===== config.mk =====
export PLATFORM = asap7
export DESIGN_NAME = lstm_seq_ctrl
export DESIGN_NICKNAME = d
export VERILOG_FILES = /design/src/rtl/lstm_pkg.sv /design/src/rtl/lstm_seq_ctrl.sv
export SDC_FILE = /design/constraint.sdc
export NUM_CORES = 1
export LEC_CHECK = 0
export BUFFER_PORTS_ARGS = -buffer_cell BUFx4_ASAP7_75t_R
export CORE_ASPECT_RATIO = 0.7
export CORE_MARGIN = 1
export CORE_UTILIZATION = 45
export CORNER = BC
export CTS_BUF_LIST = BUFx8_ASAP7_75t_R BUFx16f_ASAP7_75t_R
export CTS_CLUSTER_DIAMETER = 8
export DETAILED_ROUTE_END_ITERATION = 10
export GPL_ROUTABILITY_DRIVEN = 0
export PLACE_DENSITY = 0.91
export RECOVER_POWER = 50
export SYNTH_ARGS = -nofsm -noshare
export SYNTH_HDL_FRONTEND = slang
export SYNTH_SLANG_ARGS = --single-unit

===== constraint.sdc =====
# times in ps, capacitances in fF
create_clock -name clk_i -period 260 [get_ports clk_i]
set_input_delay 52 -clock clk_i [delete_from_list [all_inputs] [get_ports clk_i]]
set_output_delay 52 -clock clk_i [all_outputs]
set_load 10 [all_outputs]

===== src/rtl/lstm_pkg.sv =====
// Shared types and constants for the LSTM sequence controller and its neighbours.
package lstm_pkg;

  typedef enum logic [1:0] {I, F, G, O} gate_t;

  typedef enum logic [1:0] {WX, WH, BX, BH} cfg_kind_t;

  typedef enum logic [2:0] {
    StIdle,
    StLoad,
    StIssue,
    StWait,
    StDrain,
    StAbort
  } seq_state_t;

  localparam int unsigned CELL_LATENCY = 6;

  function automatic logic [3:0] gate_onehot(gate_t g);
    return 4'b0001 << g;
  endfunction

endpackage


===== src/rtl/lstm_seq_ctrl.sv =====
// Sequence controller for the single-step LSTM cell: forwards configuration, loads initial
// state, issues one sample per step and buffers each result in a one-entry output register.
module lstm_seq_ctrl
  import lstm_pkg::*;
#(
  parameter int unsigned WIDTH = 16,
  parameter int unsigned SEQ_W = 8
) (
  input  logic                  clk_i,
  input  logic                  rst_i,

  input  logic                  cfg_valid_i,
  output logic                  cfg_ready_o,
  input  logic [1:0]            cfg_kind_i,
  input  logic [1:0]            cfg_gate_i,
  input  logic [WIDTH-1:0]      cfg_data_i,

  input  logic                  start_i,
  input  logic [SEQ_W-1:0]      seq_len_i,
  input  logic [WIDTH-1:0]      h0_i,
  input  logic [WIDTH-1:0]      c0_i,
  input  logic                  abort_i,

  input  logic                  x_valid_i,
  output logic                  x_ready_o,
  input  logic [WIDTH-1:0]      x_data_i,

  output logic                  y_valid_o,
  input  logic                  y_ready_i,
  output logic [WIDTH-1:0]      y_data_o,
  output logic                  y_last_o,

  output logic                  done_o,
  output logic [WIDTH-1:0]      final_c_o,
  output logic                  busy_o,
  output logic [SEQ_W-1:0]      step_cnt_o,

  output logic [3:0][WIDTH-1:0] cell_weight_x_o,
  output logic [3:0][WIDTH-1:0] cell_weight_h_o,
  output logic [3:0][WIDTH-1:0] cell_bias_x_o,
  output logic [3:0][WIDTH-1:0] cell_bias_h_o,
  output logic [3:0]            cell_weight_x_valid_o,
  output logic [3:0]            cell_weight_h_valid_o,
  output logic [3:0]            cell_bias_x_valid_o,
  output logic [3:0]            cell_bias_h_valid_o,

  output logic [WIDTH-1:0]      cell_h_in_o,
  output logic [WIDTH-1:0]      cell_c_in_o,
  output logic [WIDTH-1:0]      cell_x_in_o,
  output logic                  cell_h_in_valid_o,
  output logic                  cell_c_in_valid_o,
  output logic                  cell_x_in_valid_o,

  input  logic                  cell_ready_i,
  input  logic                  cell_valid_i,
  input  logic [WIDTH-1:0]      cell_y_out_i,
  input  logic [WIDTH-1:0]      cell_c_out_i
);

  seq_state_t       state_q, state_d;
  logic [SEQ_W-1:0] n_q, n_d;
  logic [SEQ_W-1:0] step_cnt_q, step_cnt_d;
  logic [WIDTH-1:0] h0_q, h0_d;
  logic [WIDTH-1:0] c0_q, c0_d;
  logic [WIDTH-1:0] last_c_q, last_c_d;
  logic [WIDTH-1:0] final_c_q, final_c_d;
  logic [WIDTH-1:0] y_data_q, y_data_d;
  logic             y_valid_q, y_valid_d;
  logic             y_last_q, y_last_d;
  logic             done_q, done_d;

  logic             cfg_hs;
  logic             x_hs;
  logic             y_hs;
  logic             in_load;
  logic [SEQ_W-1:0] step_inc;
  logic             step_is_last;

  assign cfg_ready_o = (state_q == StIdle) && cell_ready_i && !rst_i;
  assign cfg_hs      = cfg_valid_i && cfg_ready_o;

  // Never issue while the output register is full, so a cell result always has a home.
  assign x_ready_o = (state_q == StIssue) && cell_ready_i && !y_valid_q && !abort_i && !rst_i;
  assign x_hs      = x_valid_i && x_ready_o;
  assign y_hs      = y_valid_q && y_ready_i;

  assign in_load      = (state_q == StLoad);
  assign step_inc     = step_cnt_q + SEQ_W'(1);
  assign step_is_last = (step_inc == n_q);

  assign cell_h_in_valid_o = in_load;
  assign cell_c_in_valid_o = in_load;
  assign cell_h_in_o       = in_load ? h0_q : '0;
  assign cell_c_in_o       = in_load ? c0_q : '0;
  assign cell_x_in_valid_o = x_hs;
  assign cell_x_in_o       = x_hs ? x_data_i : '0;

  assign y_valid_o  = y_valid_q;
  assign y_data_o   = y_data_q;
  assign y_last_o   = y_last_q;
  assign done_o     = done_q;
  assign final_c_o  = final_c_q;
  assign busy_o     = (state_q != StIdle);
  assign step_cnt_o = step_cnt_q;

  // Config writes broadcast the value on every lane; the one-hot valid selects the gate.
  always_comb begin
    cell_weight_x_o       = '0;
    cell_weight_h_o       = '0;
    cell_bias_x_o         = '0;
    cell_bias_h_o         = '0;
    cell_weight_x_valid_o = '0;
    cell_weight_h_valid_o = '0;
    cell_bias_x_valid_o   = '0;
    cell_bias_h_valid_o   = '0;
    if (cfg_hs) begin
      unique case (cfg_kind_t'(cfg_kind_i))
        WX: begin
          cell_weight_x_o       = {4{cfg_data_i}};
          cell_weight_x_valid_o = gate_onehot(gate_t'(cfg_gate_i));
        end
        WH: begin
          cell_weight_h_o       = {4{cfg_data_i}};
          cell_weight_h_valid_o = gate_onehot(gate_t'(cfg_gate_i));
        end
        BX: begin
          cell_bias_x_o       = {4{cfg_data_i}};
          cell_bias_x_valid_o = gate_onehot(gate_t'(cfg_gate_i));
        end
        BH: begin
          cell_bias_h_o       = {4{cfg_data_i}};
          cell_bias_h_valid_o = gate_onehot(gate_t'(cfg_gate_i));
        end
        default: ;
      endcase
    end
  end

  always_comb begin
    state_d    = state_q;
    n_d        = n_q;
    step_cnt_d = step_cnt_q;
    h0_d       = h0_q;
    c0_d       = c0_q;
    last_c_d   = last_c_q;
    final_c_d  = final_c_q;
    y_data_d   = y_data_q;
    y_valid_d  = y_valid_q;
    y_last_d   = y_last_q;
    done_d     = 1'b0;

    if (y_hs) begin
      y_valid_d = 1'b0;
      y_last_d  = 1'b0;
    end

    unique case (state_q)
      StIdle: begin
        if (start_i) begin
          n_d  = seq_len_i;
          h0_d = h0_i;
          c0_d = c0_i;
          if (seq_len_i == '0) begin
            done_d    = 1'b1;
            final_c_d = c0_i;
          end else begin
            state_d = StLoad;
          end
        end
      end
      StLoad: begin
        step_cnt_d = '0;
        if (abort_i) begin
          state_d   = StIdle;
          y_valid_d = 1'b0;
          y_last_d  = 1'b0;
        end else begin
          state_d = StIssue;
        end
      end
      StIssue: begin
        if (abort_i) begin
          state_d   = StIdle;
          y_valid_d = 1'b0;
          y_last_d  = 1'b0;
        end else if (x_hs) begin
          state_d = StWait;
        end
      end
      StWait: begin
        if (cell_valid_i && abort_i) begin
          // Result and abort coincide: drop the result, nothing left in flight.
          state_d = StIdle;
        end else if (cell_valid_i) begin
          y_data_d   = cell_y_out_i;
          y_valid_d  = 1'b1;
          y_last_d   = step_is_last;
          last_c_d   = cell_c_out_i;
          step_cnt_d = step_inc;
          state_d    = step_is_last ? StDrain : StIssue;
        end else if (abort_i) begin
          state_d = StAbort;
        end
      end
      StDrain: begin
        if (abort_i) begin
          state_d   = StIdle;
          y_valid_d = 1'b0;
          y_last_d  = 1'b0;
        end else if (y_hs) begin
          state_d   = StIdle;
          done_d    = 1'b1;
          final_c_d = last_c_q;
        end
      end
      StAbort: begin
        if (cell_valid_i) begin
          state_d = StIdle;
        end
      end
      default: state_d = StIdle;
    endcase
  end

  always_ff @(posedge clk_i) begin
    if (rst_i) begin
      state_q    <= StIdle;
      n_q        <= '0;
      step_cnt_q <= '0;
      h0_q       <= '0;
      c0_q       <= '0;
      last_c_q   <= '0;
      final_c_q  <= '0;
      y_data_q   <= '0;
      y_valid_q  <= 1'b0;
      y_last_q   <= 1'b0;
      done_q     <= 1'b0;
    end else begin
      state_q    <= state_d;
      n_q        <= n_d;
      step_cnt_q <= step_cnt_d;
      h0_q       <= h0_d;
      c0_q       <= c0_d;
      last_c_q   <= last_c_d;
      final_c_q  <= final_c_d;
      y_data_q   <= y_data_d;
      y_valid_q  <= y_valid_d;
      y_last_q   <= y_last_d;
      done_q     <= done_d;
    end
  end

endmodule


==> results.json, run 1 <==
{
  "synth_comb_area_leader": "simple AND/OR/NAND/NOR gates",
  "cts_made_buffers": 9,
  "setup_viol": 310,
  "synth_cell_types": 34,
  "worst-path-max-fanout": 8,
  "crit_top_cell": "AND3x4",
  "fmax_mhz": 3420,
  "power_density_nw_per_um2": 15800,
  "dp_hpwl_mm": 2.62,
  "final_layout_size_suffix_gt1_share_pct": 69.9,
  "slew_violations": 0,
  "end_kind": "output port",
  "synth_compound_area_share_pct": 18.3,
  "place_area_sq_um": 138,
  "clk_latency_ps": 45,
  "final_cell_mix": "BUFx6f (198), BUFx4 (144), BUFx12f (123)",
  "final_cells": 1230,
  "synth_warnings": 1,
  "arrival_ps": 240,
  "syn-cell-area_sq_um": 95.4,
  "grt_pass1_wl_mm": 5.34,
  "synth_xor_area_share_pct": 1.85,
  "max-vdd-ir-drop_mv": 6.70,
  "grt_max_degree": 81,
  "status": "finished, violations left",
  "grt_overflow_total": 0,
  "hp-class": "input port to register",
  "layout_min_cycle_time_ps": 292,
  "cp.required_ps": 208,
  "grtUsageTotal_pct": 15.8,
  "cp_slowest_cell": "DFFHQNx1",
  "htree_levels": 3,
  "core-area_sq_um": 206,
  "avgSynthCellArea_sq_um": 0.113,
  "die_y_um": 14.2,
  "worstSetupPathType": "register to output port",
  "first_pass_iters": 4,
  "num_rows": 44,
  "io_pins": 486,
  "crit_chain": "AND3x4, AND3x4, AND2x4, BUFx12f, BUFx12f, AND3x4, BUFx6f",
  "syn_nets": 961,
  "clock_path_buffers": 2,
  "die-area_sq_um": 275,
  "clk_pin_slew_worst_paths_ps": 19,
  "syn2layout_area_growth_pct": 81.4,
  "synth_top_area_cell": "DFFHQNx1",
  "fin_worst_skew_ps": 4.34,
  "io_buffers": 485,
  "fin_ws_ps": -32.3,
  "final_area_sq_um": 173,
  "ys_seq_elements": 102,
  "critPathLaunchType": "register",
  "antennaDiodeCount": 0,
  "ys_top_cells_by_area": "DFFHQNx1 (31%), BUFx2 (18%), OA211x2 (11%), AND3x1 (7.0%), NAND2x1 (6.9%)",
  "hold_viol": 0,
  "synth_cells": 844,
  "worst_slew_pin_slew_ps": 207,
  "failed_checks": "negative setup slack",
  "utilization_pct": 84.0,
  "p_total_mw": 2.73,
  "grt_setup_unrepaired": "yes",
  "yosysSeqAreaShare_pct": 31.2,
  "crit_buf_inv": 3,
  "clockRootBuffer": "BUFx8",
  "final_common_cell": "BUFx6f",
  "synth_top_area_share_pct": 31.2,
  "cpLargestDelayFamily": "simple AND/OR/NAND/NOR gates",
  "leakage_nw": 165,
  "cts_tree": "built",
  "via_count": 9712,
  "drt_iter0_drc": 300,
  "grt_pass1_vias": 8441,
  "critPathMaxStageDelay_ps": 46,
  "synthAdderAreaFrac_pct": 0,
  "fin_nets": 1254,
  "viasPerCell": 7.90,
  "wire_per_inst_um": 3.53,
  "yosys.area_share.simple_pct": 25.8,
  "drtAntennaViolNets": 0,
  "wl_mm": 4.34,
  "max-slew-margin-rel_pct": 35.2,
  "dp.cells": 1190,
  "cts.sinks": 102,
  "start_util_pct": 46.3,
  "die_w_um": 19.4,
  "fin_crit_sh_pct": 112,
  "cap_viol_max_count": 0,
  "drc": 0,
  "cts_hold_buf": 0
}
[layout make-up]
cell class	count	area (sq um)
multi-input cells	431	53.2
well taps	88	2.57
inverters	58	2.71
flip-flops and latches	102	29.7
clock inverters	6	1.28
clock buffers	10	1.90
fillers	695	32.9
repair buffers	535	81.6
[power by group]
group / leakage, nW / total [mW] / switching (mW) / internal, mW
Combinational: 146 / 1.43 / 0.772 / 0.663
Sequential: 16.7 / 0.836 / 0.0855 / 0.751
Clock: 2.27 / 0.460 / 0.247 / 0.214
Total: 165 / 2.73 / 1.10 / 1.63
[worst paths after layout]
kind,from,end,slack (ps),depth (start not counted)
hold / removal,cell_c_out_i[2],last_c_q[2],31,2
setup reg to reg,state_q[2],n_q[7],5,6
hold reg to reg,final_c_o[13],final_c_o[13],41,1
setup / recovery,state_q[1],cell_bias_x_o[45],-32,7
[state kept, by name, indices dropped and copies added, names as in the netlist]
register / count
final_c_o: 16
y_data_o: 16
n_q: 8
y_last_o: 1
h0_q: 16
step_cnt_o: 8
state_q: 3
done_o: 1
y_valid_o: 1
c0_q: 16
last_c_q: 16
[routing by layer]
layer  GRT usage, %  vias up  wire length (um)
M1                -     3197                 -
M2             32.1     4925              1360
M3             28.3     1170              1880
M4             8.79      402               666
M5             8.83       12               433
M6                0        6                 0
M7                0        -                 0
[kinds of logic (layout without fill, tap and decap cells)]
family                 Yosys count  after routing
XOR/XNOR                        11             11
AND/OR/NAND/NOR                276            278
AO/OA/AOI/OAI                  142            142
flip-flops                     102            102
buffers and inverters          313            609
[metrics by stage]
step | hold slack, ps | TNS, ps | setup slack (ps)
after detailed placement | 40.0 | 0 | 3.88
after global routing | 29.6 | -8396 | -35.5
after CTS | 31.4 | -4913 | -22.3
final | 30.5 | -7237 | -32.3
after floorplan | 39.0 | -33.6 | -4.20
after global placement | 40.2 | 0 | 5.47
[synthesized netlist by cell type, drive strengths merged]
cell type  count
AOI221         1
AOI211        18
INV           58
OR4            5
AO21          10
AND4           7
AND5           3
OR2           20
XNOR2          7
AND2          32
NAND2         75
DFFHQN       102
AOI21          7
OAI21          3
NOR2          41
OA221          1
OR3           12
AND3          79
OAI22          1
BUF          255
OA211         93
NAND3          1
OR5            1
XOR2           4
OA21           8
[repair_timing]
action,in CTS,in global routing
gates cloned,4,3
setup buffers,6,11
pin swaps,37,22
gates resized for setup,571,222
endpoints found under the setup margin,316,313
Note: power is estimated with default switching activity, not from simulation.
==> inputs of run 2 (changes only) <==
- CELL_PAD_IN_SITES_DETAIL_PLACEMENT: unset -> 0
- CELL_PAD_IN_SITES_GLOBAL_PLACEMENT: unset -> 1
- CORE_UTILIZATION: 45 -> 32
- PLACE_DENSITY: 0.91 -> 0.92
==> run 2 against run 1 <==
The run still ends with negative setup slack unresolved. Setup slack improved by 4.6 ps. Critical path depth decreased by 1. Global-route usage shrank 5.4 points. Cell count grew 1.1%. Sequential cell count did not move. Count of clock-buffer cells in the layout decreased by 1. Via count is 9.5% lower. Fmax is 1.6% higher. Sequential share of layout area up 0.92 points. Core utilization shrank 28 points. Critical endpoint is now cell_weight_h_o[34].
==> results.json, run 2 (synthesis gave the netlist of run 1 again) <==
{
  "status": "finished, violations left",
  "failed_checks": "negative setup slack",
  "fin_ws_ps": -27.7,
  "clk_latency_ps": 45,
  "slew_violations": 0,
  "cts_hold_buf": 0,
  "final_cells": 1243,
  "grt_pass1_vias": 8097,
  "worstSetupPathType": "register to output port",
  "htree_levels": 3,
  "die_w_um": 22.6,
  "wire_per_inst_um": 2.83,
  "dp.cells": 1209,
  "final_cell_mix": "BUFx4 (209), BUFx6f (165), DFFHQNx1 (102)",
  "wl_m2_mm": 1.25,
  "layout_min_cycle_time_ps": 288,
  "die-area_sq_um": 372,
  "hold_viol": 0,
  "final_common_cell": "BUFx4",
  "core-area_sq_um": 294,
  "power_density_nw_per_um2": 15400,
  "viasPerCell": 7.07,
  "grt_setup_unrepaired": "yes",
  "place_area_sq_um": 139,
  "wl_m3_mm": 1.50,
  "cts_made_buffers": 9,
  "wl_mm": 3.51,
  "dp_hpwl_mm": 2.55,
  "via_count": 8787,
  "grt_overflow_total": 0,
  "fmax_mhz": 3480,
  "arrival_ps": 236,
  "die_y_um": 16.4,
  "clockRootBuffer": "BUFx8",
  "num_rows": 53,
  "antennaDiodeCount": 0,
  "fin_crit_sh_pct": 111,
  "fin_nets": 1249,
  "io_pins": 486,
  "cts_tree": "built",
  "worst_slew_pin_slew_ps": 204,
  "setup_viol": 297,
  "cp.required_ps": 208,
  "top_layer": "M5",
  "first_pass_iters": 4,
  "grtUsageTotal_pct": 10.3,
  "max-slew-margin-rel_pct": 36.3,
  "syn2layout_area_growth_pct": 72.2,
  "final_area_sq_um": 164,
  "wl_m4_um": 489,
  "io_buffers": 485,
  "leakage_nw": 149,
  "drtAntennaViolNets": 0,
  "worst-path-max-fanout": 23,
  "end_kind": "output port",
  "final_layout_size_suffix_gt1_share_pct": 69.7,
  "hold_ws_ps": 29.3,
  "drc": 0,
  "drt_iter0_drc": 123,
  "fillers": 1270,
  "grt_max_degree": 81,
  "critPathLaunchType": "register",
  "cap_viol_max_count": 0,
  "cts.sinks": 102,
  "hp-class": "input port to register",
  "utilization_pct": 55.8,
  "clk_pin_slew_worst_paths_ps": 20,
  "grt_pass1_wl_mm": 4.80,
  "post-place-ws_ps": -6.43,
  "fin_worst_skew_ps": 4.56,
  "start_util_pct": 32.4,
  "clock_path_buffers": 2,
  "max-vdd-ir-drop_mv": 5.20
}
run 2: changes by cell type in the layout (fill, tap and decap cells not counted), sizes merged:
cell  before  now
OR2       21   20
INV       61   62
BUF      545  540
run 2: worst paths after layout:
kind         depth (start not counted)                   to  slack (ps)             start
max reg2reg                          9        step_cnt_o[4]          14        state_q[2]
max                                  6  cell_weight_h_o[34]         -28        state_q[1]
min                                  2         y_data_o[13]          29  cell_y_out_i[13]
min reg2reg                          1         final_c_o[6]          41      final_c_o[6]
run 2: worst max-delay path, stage by stage (launching register included):
cell and delay [ps]:
DFFHQNx1 44, AND3x4 23, AND3x4 19, AND2x4 18
BUFx10 22, AND3x4 27, BUFx4 27
run 2: area by class of cell:
type / count / area, sq um / share of cell area [%]
Clock buffer: 9 / 1.57 / 0.959
Clock inverter: 7 / 1.24 / 0.754
Inverter: 58 / 2.64 / 1.61
Multi-Input combinational cell: 430 / 53.0 / 32.3
Sequential cell: 102 / 29.7 / 18.1
Tap cell: 106 / 3.09 / 1.88
Timing Repair Buffer: 531 / 72.9 / 44.4
run 2: layer usage:
metal | GRT usage [%] | up-vias
M3 | 18.2 | 768
M5 | 4.55 | 0
M6 | 0 | 0
M2 | 22.0 | 4541
M1 | - | 3186
M4 | 6.46 | 292
M7 | 0 | -
run 2: what timing repair did:
item                                    in CTS  in global routing
endpoints found under the setup margin     292                324
setup buffers                                7                  4
pin swaps                                   29                 12
gates resized for setup                    454                147
gates cloned                                 4                  3
run 2: report_power, final:
group	internal (mW)	switching (mW)
Sequential	0.751	0.0767
Combinational	0.584	0.702
Clock	0.177	0.236
run 2: through the flow:
step	power (mW)	TNS, ps
final	2.53	-6281
after global routing	2.60	-8699
after CTS	2.42	-5964
after detailed placement	1.96	-337
after global placement	1.95	-193
after floorplan	1.75	-33.6
==> inputs of run 3 (changes only) <==
- PLACE_DENSITY: 0.92 -> unset
- PLACE_DENSITY_LB_ADDON: unset -> 0.15
==> run 3 against run 2 <==
The flow still finishes with violations (negative setup slack). Critical path depth unchanged. Die area unchanged. Fmax increased by 1.2%. Wire length increased by 1.3%. Global-route usage increased by 0.17 points. Cell count unchanged. First-iteration DRC count increased by 33%. Core utilization decreased by 0.51 points. Critical endpoint is now cell_bias_h_o[29]. Clock power increased by 2%. Sequential power increased by 0.5%.
==> results.json, run 3 (synthesis gave the netlist of run 1 again) <==
{
  "cts.sinks": 102,
  "start_util_pct": 32.4,
  "clock_path_buffers": 2,
  "core-area_sq_um": 294,
  "cp_slowest_cell": "DFFHQNx1",
  "regArea_sq_um": 29.7,
  "worstHoldStart": "cell_y_out_i[2]",
  "m2_usage_pct": 25.1,
  "die-area_sq_um": 372,
  "grt-busiest-layer": "M2",
  "place_area_sq_um": 138,
  "whs_path_depth": 2,
  "clk_latency_ps": 44,
  "grt_max_degree": 81,
  "crit_top_cell": "AND3x4",
  "hold_viol": 0,
  "fin_nets": 1249,
  "drt_iter0_drc": 164,
  "reg2reg_from": "state_q[1]",
  "post-place-ws_ps": 0.0553,
  "grtUsageTotal_pct": 10.5,
  "cts_hold_buf": 0,
  "fin_ws_ps": -24.3,
  "grt_overflow_total": 0,
  "max-slew-margin-rel_pct": 40.5,
  "wire_per_inst_um": 2.86,
  "clockRootBuffer": "BUFx8",
  "dp_hpwl_mm": 2.56,
  "status": "finished, violations left",
  "final_layout_size_suffix_gt1_share_pct": 69.8,
  "critPathLaunchType": "register",
  "layout_min_cycle_time_ps": 284,
  "fillers": 1380,
  "num_rows": 53,
  "utilization_pct": 55.3,
  "p_total_mw": 2.60,
  "fmax_mhz": 3520,
  "cp.required_ps": 208,
  "use_m3_pct": 17.0,
  "fin_crit_sh_pct": 109,
  "htree_levels": 3,
  "grt_setup_unrepaired": "yes",
  "die_y_um": 16.4,
  "use_m4_pct": 5.31,
  "setup_viol": 324,
  "rrSetupSlack_ps": 8,
  "grt_pass1_wl_mm": 4.81,
  "drtAntennaViolNets": 0,
  "clk_pin_slew_worst_paths_ps": 18,
  "leakage_nw": 146,
  "syn2layout_area_growth_pct": 70.6,
  "final_area_sq_um": 163,
  "end_kind": "output port",
  "critPathMaxStageDelay_ps": 44,
  "hp-class": "input port to register",
  "worst-path-max-fanout": 8,
  "io_buffers": 485,
  "finalSetupTns_ps": -5257,
  "drc": 0,
  "die_w_um": 22.6,
  "antennaDiodeCount": 0,
  "hold_ws_ps": 31.5,
  "first_pass_iters": 4,
  "grt_pass1_vias": 7852,
  "final_cells": 1243,
  "final_common_cell": "BUFx4",
  "max-vdd-ir-drop_mv": 7.04,
  "wl_mm": 3.56,
  "failed_checks": "negative setup slack",
  "r2r.worst_path.cells": 5,
  "cts_made_buffers": 9,
  "min_to": "y_data_o[2]",
  "worstSetupPathType": "register to output port",
  "r2r_end": "h0_q[6]",
  "cts_tree": "built",
  "multi_input_area_sq_um": 52.9,
  "via_count": 8632,
  "dp.cells": 1208,
  "worst_slew_pin_slew_ps": 190,
  "final_cell_mix": "BUFx4 (207), BUFx6f (147), DFFHQNx1 (102)",
  "fin_worst_skew_ps": 3.65,
  "io_pins": 486,
  "slew_violations": 0,
  "viasPerCell": 6.94,
  "power_density_nw_per_um2": 16000,
  "cap_viol_max_count": 0,
  "crit_chain": "AND3x4, AND3x4, AND2x4, AND3x4, AND2x4, BUFx6f",
  "arrival_ps": 232
}
-- run 3: worst max-delay path by stage --
stage	startpoint	end	slack (ps)
after floorplan	rst_i	cell_x_in_o[10]	-4
after global placement	rst_i	cell_bias_h_o[63]	-0.004
after detailed placement	rst_i	cell_bias_h_o[31]	0.06
after CTS	state_q[1]	cell_weight_h_o[38]	-20
after global routing	state_q[1]	cell_bias_h_o[0]	-32
final	state_q[1]	cell_bias_h_o[29]	-24
-- run 3: final cells by class --
cell class | instances | share of cell area, %
clock inverters | 6 | 0.475
repair buffers | 530 | 44.2
clock buffers | 10 | 1.08
inverters | 58 | 1.63
flip-flops and latches | 102 | 18.3
multi-input cells | 431 | 32.5
well taps | 106 | 1.90
-- run 3: worst max-delay path, delay by kind of cell (launching register included) --
kind | cells | cell delay, ps
buffers and inverters | 1 | 18
flip-flops | 1 | 44
AND/OR/NAND/NOR | 5 | 119
-- run 3: what timing repair did --
item	in CTS	in global routing
resized for setup	422	157
gates cloned	7	3
endpoints found under the setup margin	312	324
hold endpoints to repair	0	0
setup buffers	5	4
pin swaps	31	15
-- run 3: power breakdown --
group          switching, mW  internal (mW)
Clock                  0.232          0.191
Sequential            0.0801          0.752
Combinational          0.719          0.625
-- run 3: per-layer routing --
| metal | wire, um | up-vias |
|---|---|---|
| M7 | 0 | - |
| M6 | 0 | 0 |
| M5 | 266 | 0 |
| M4 | 421 | 303 |
| M3 | 1470 | 709 |
| M2 | 1400 | 4433 |
| M1 | - | 3187 |
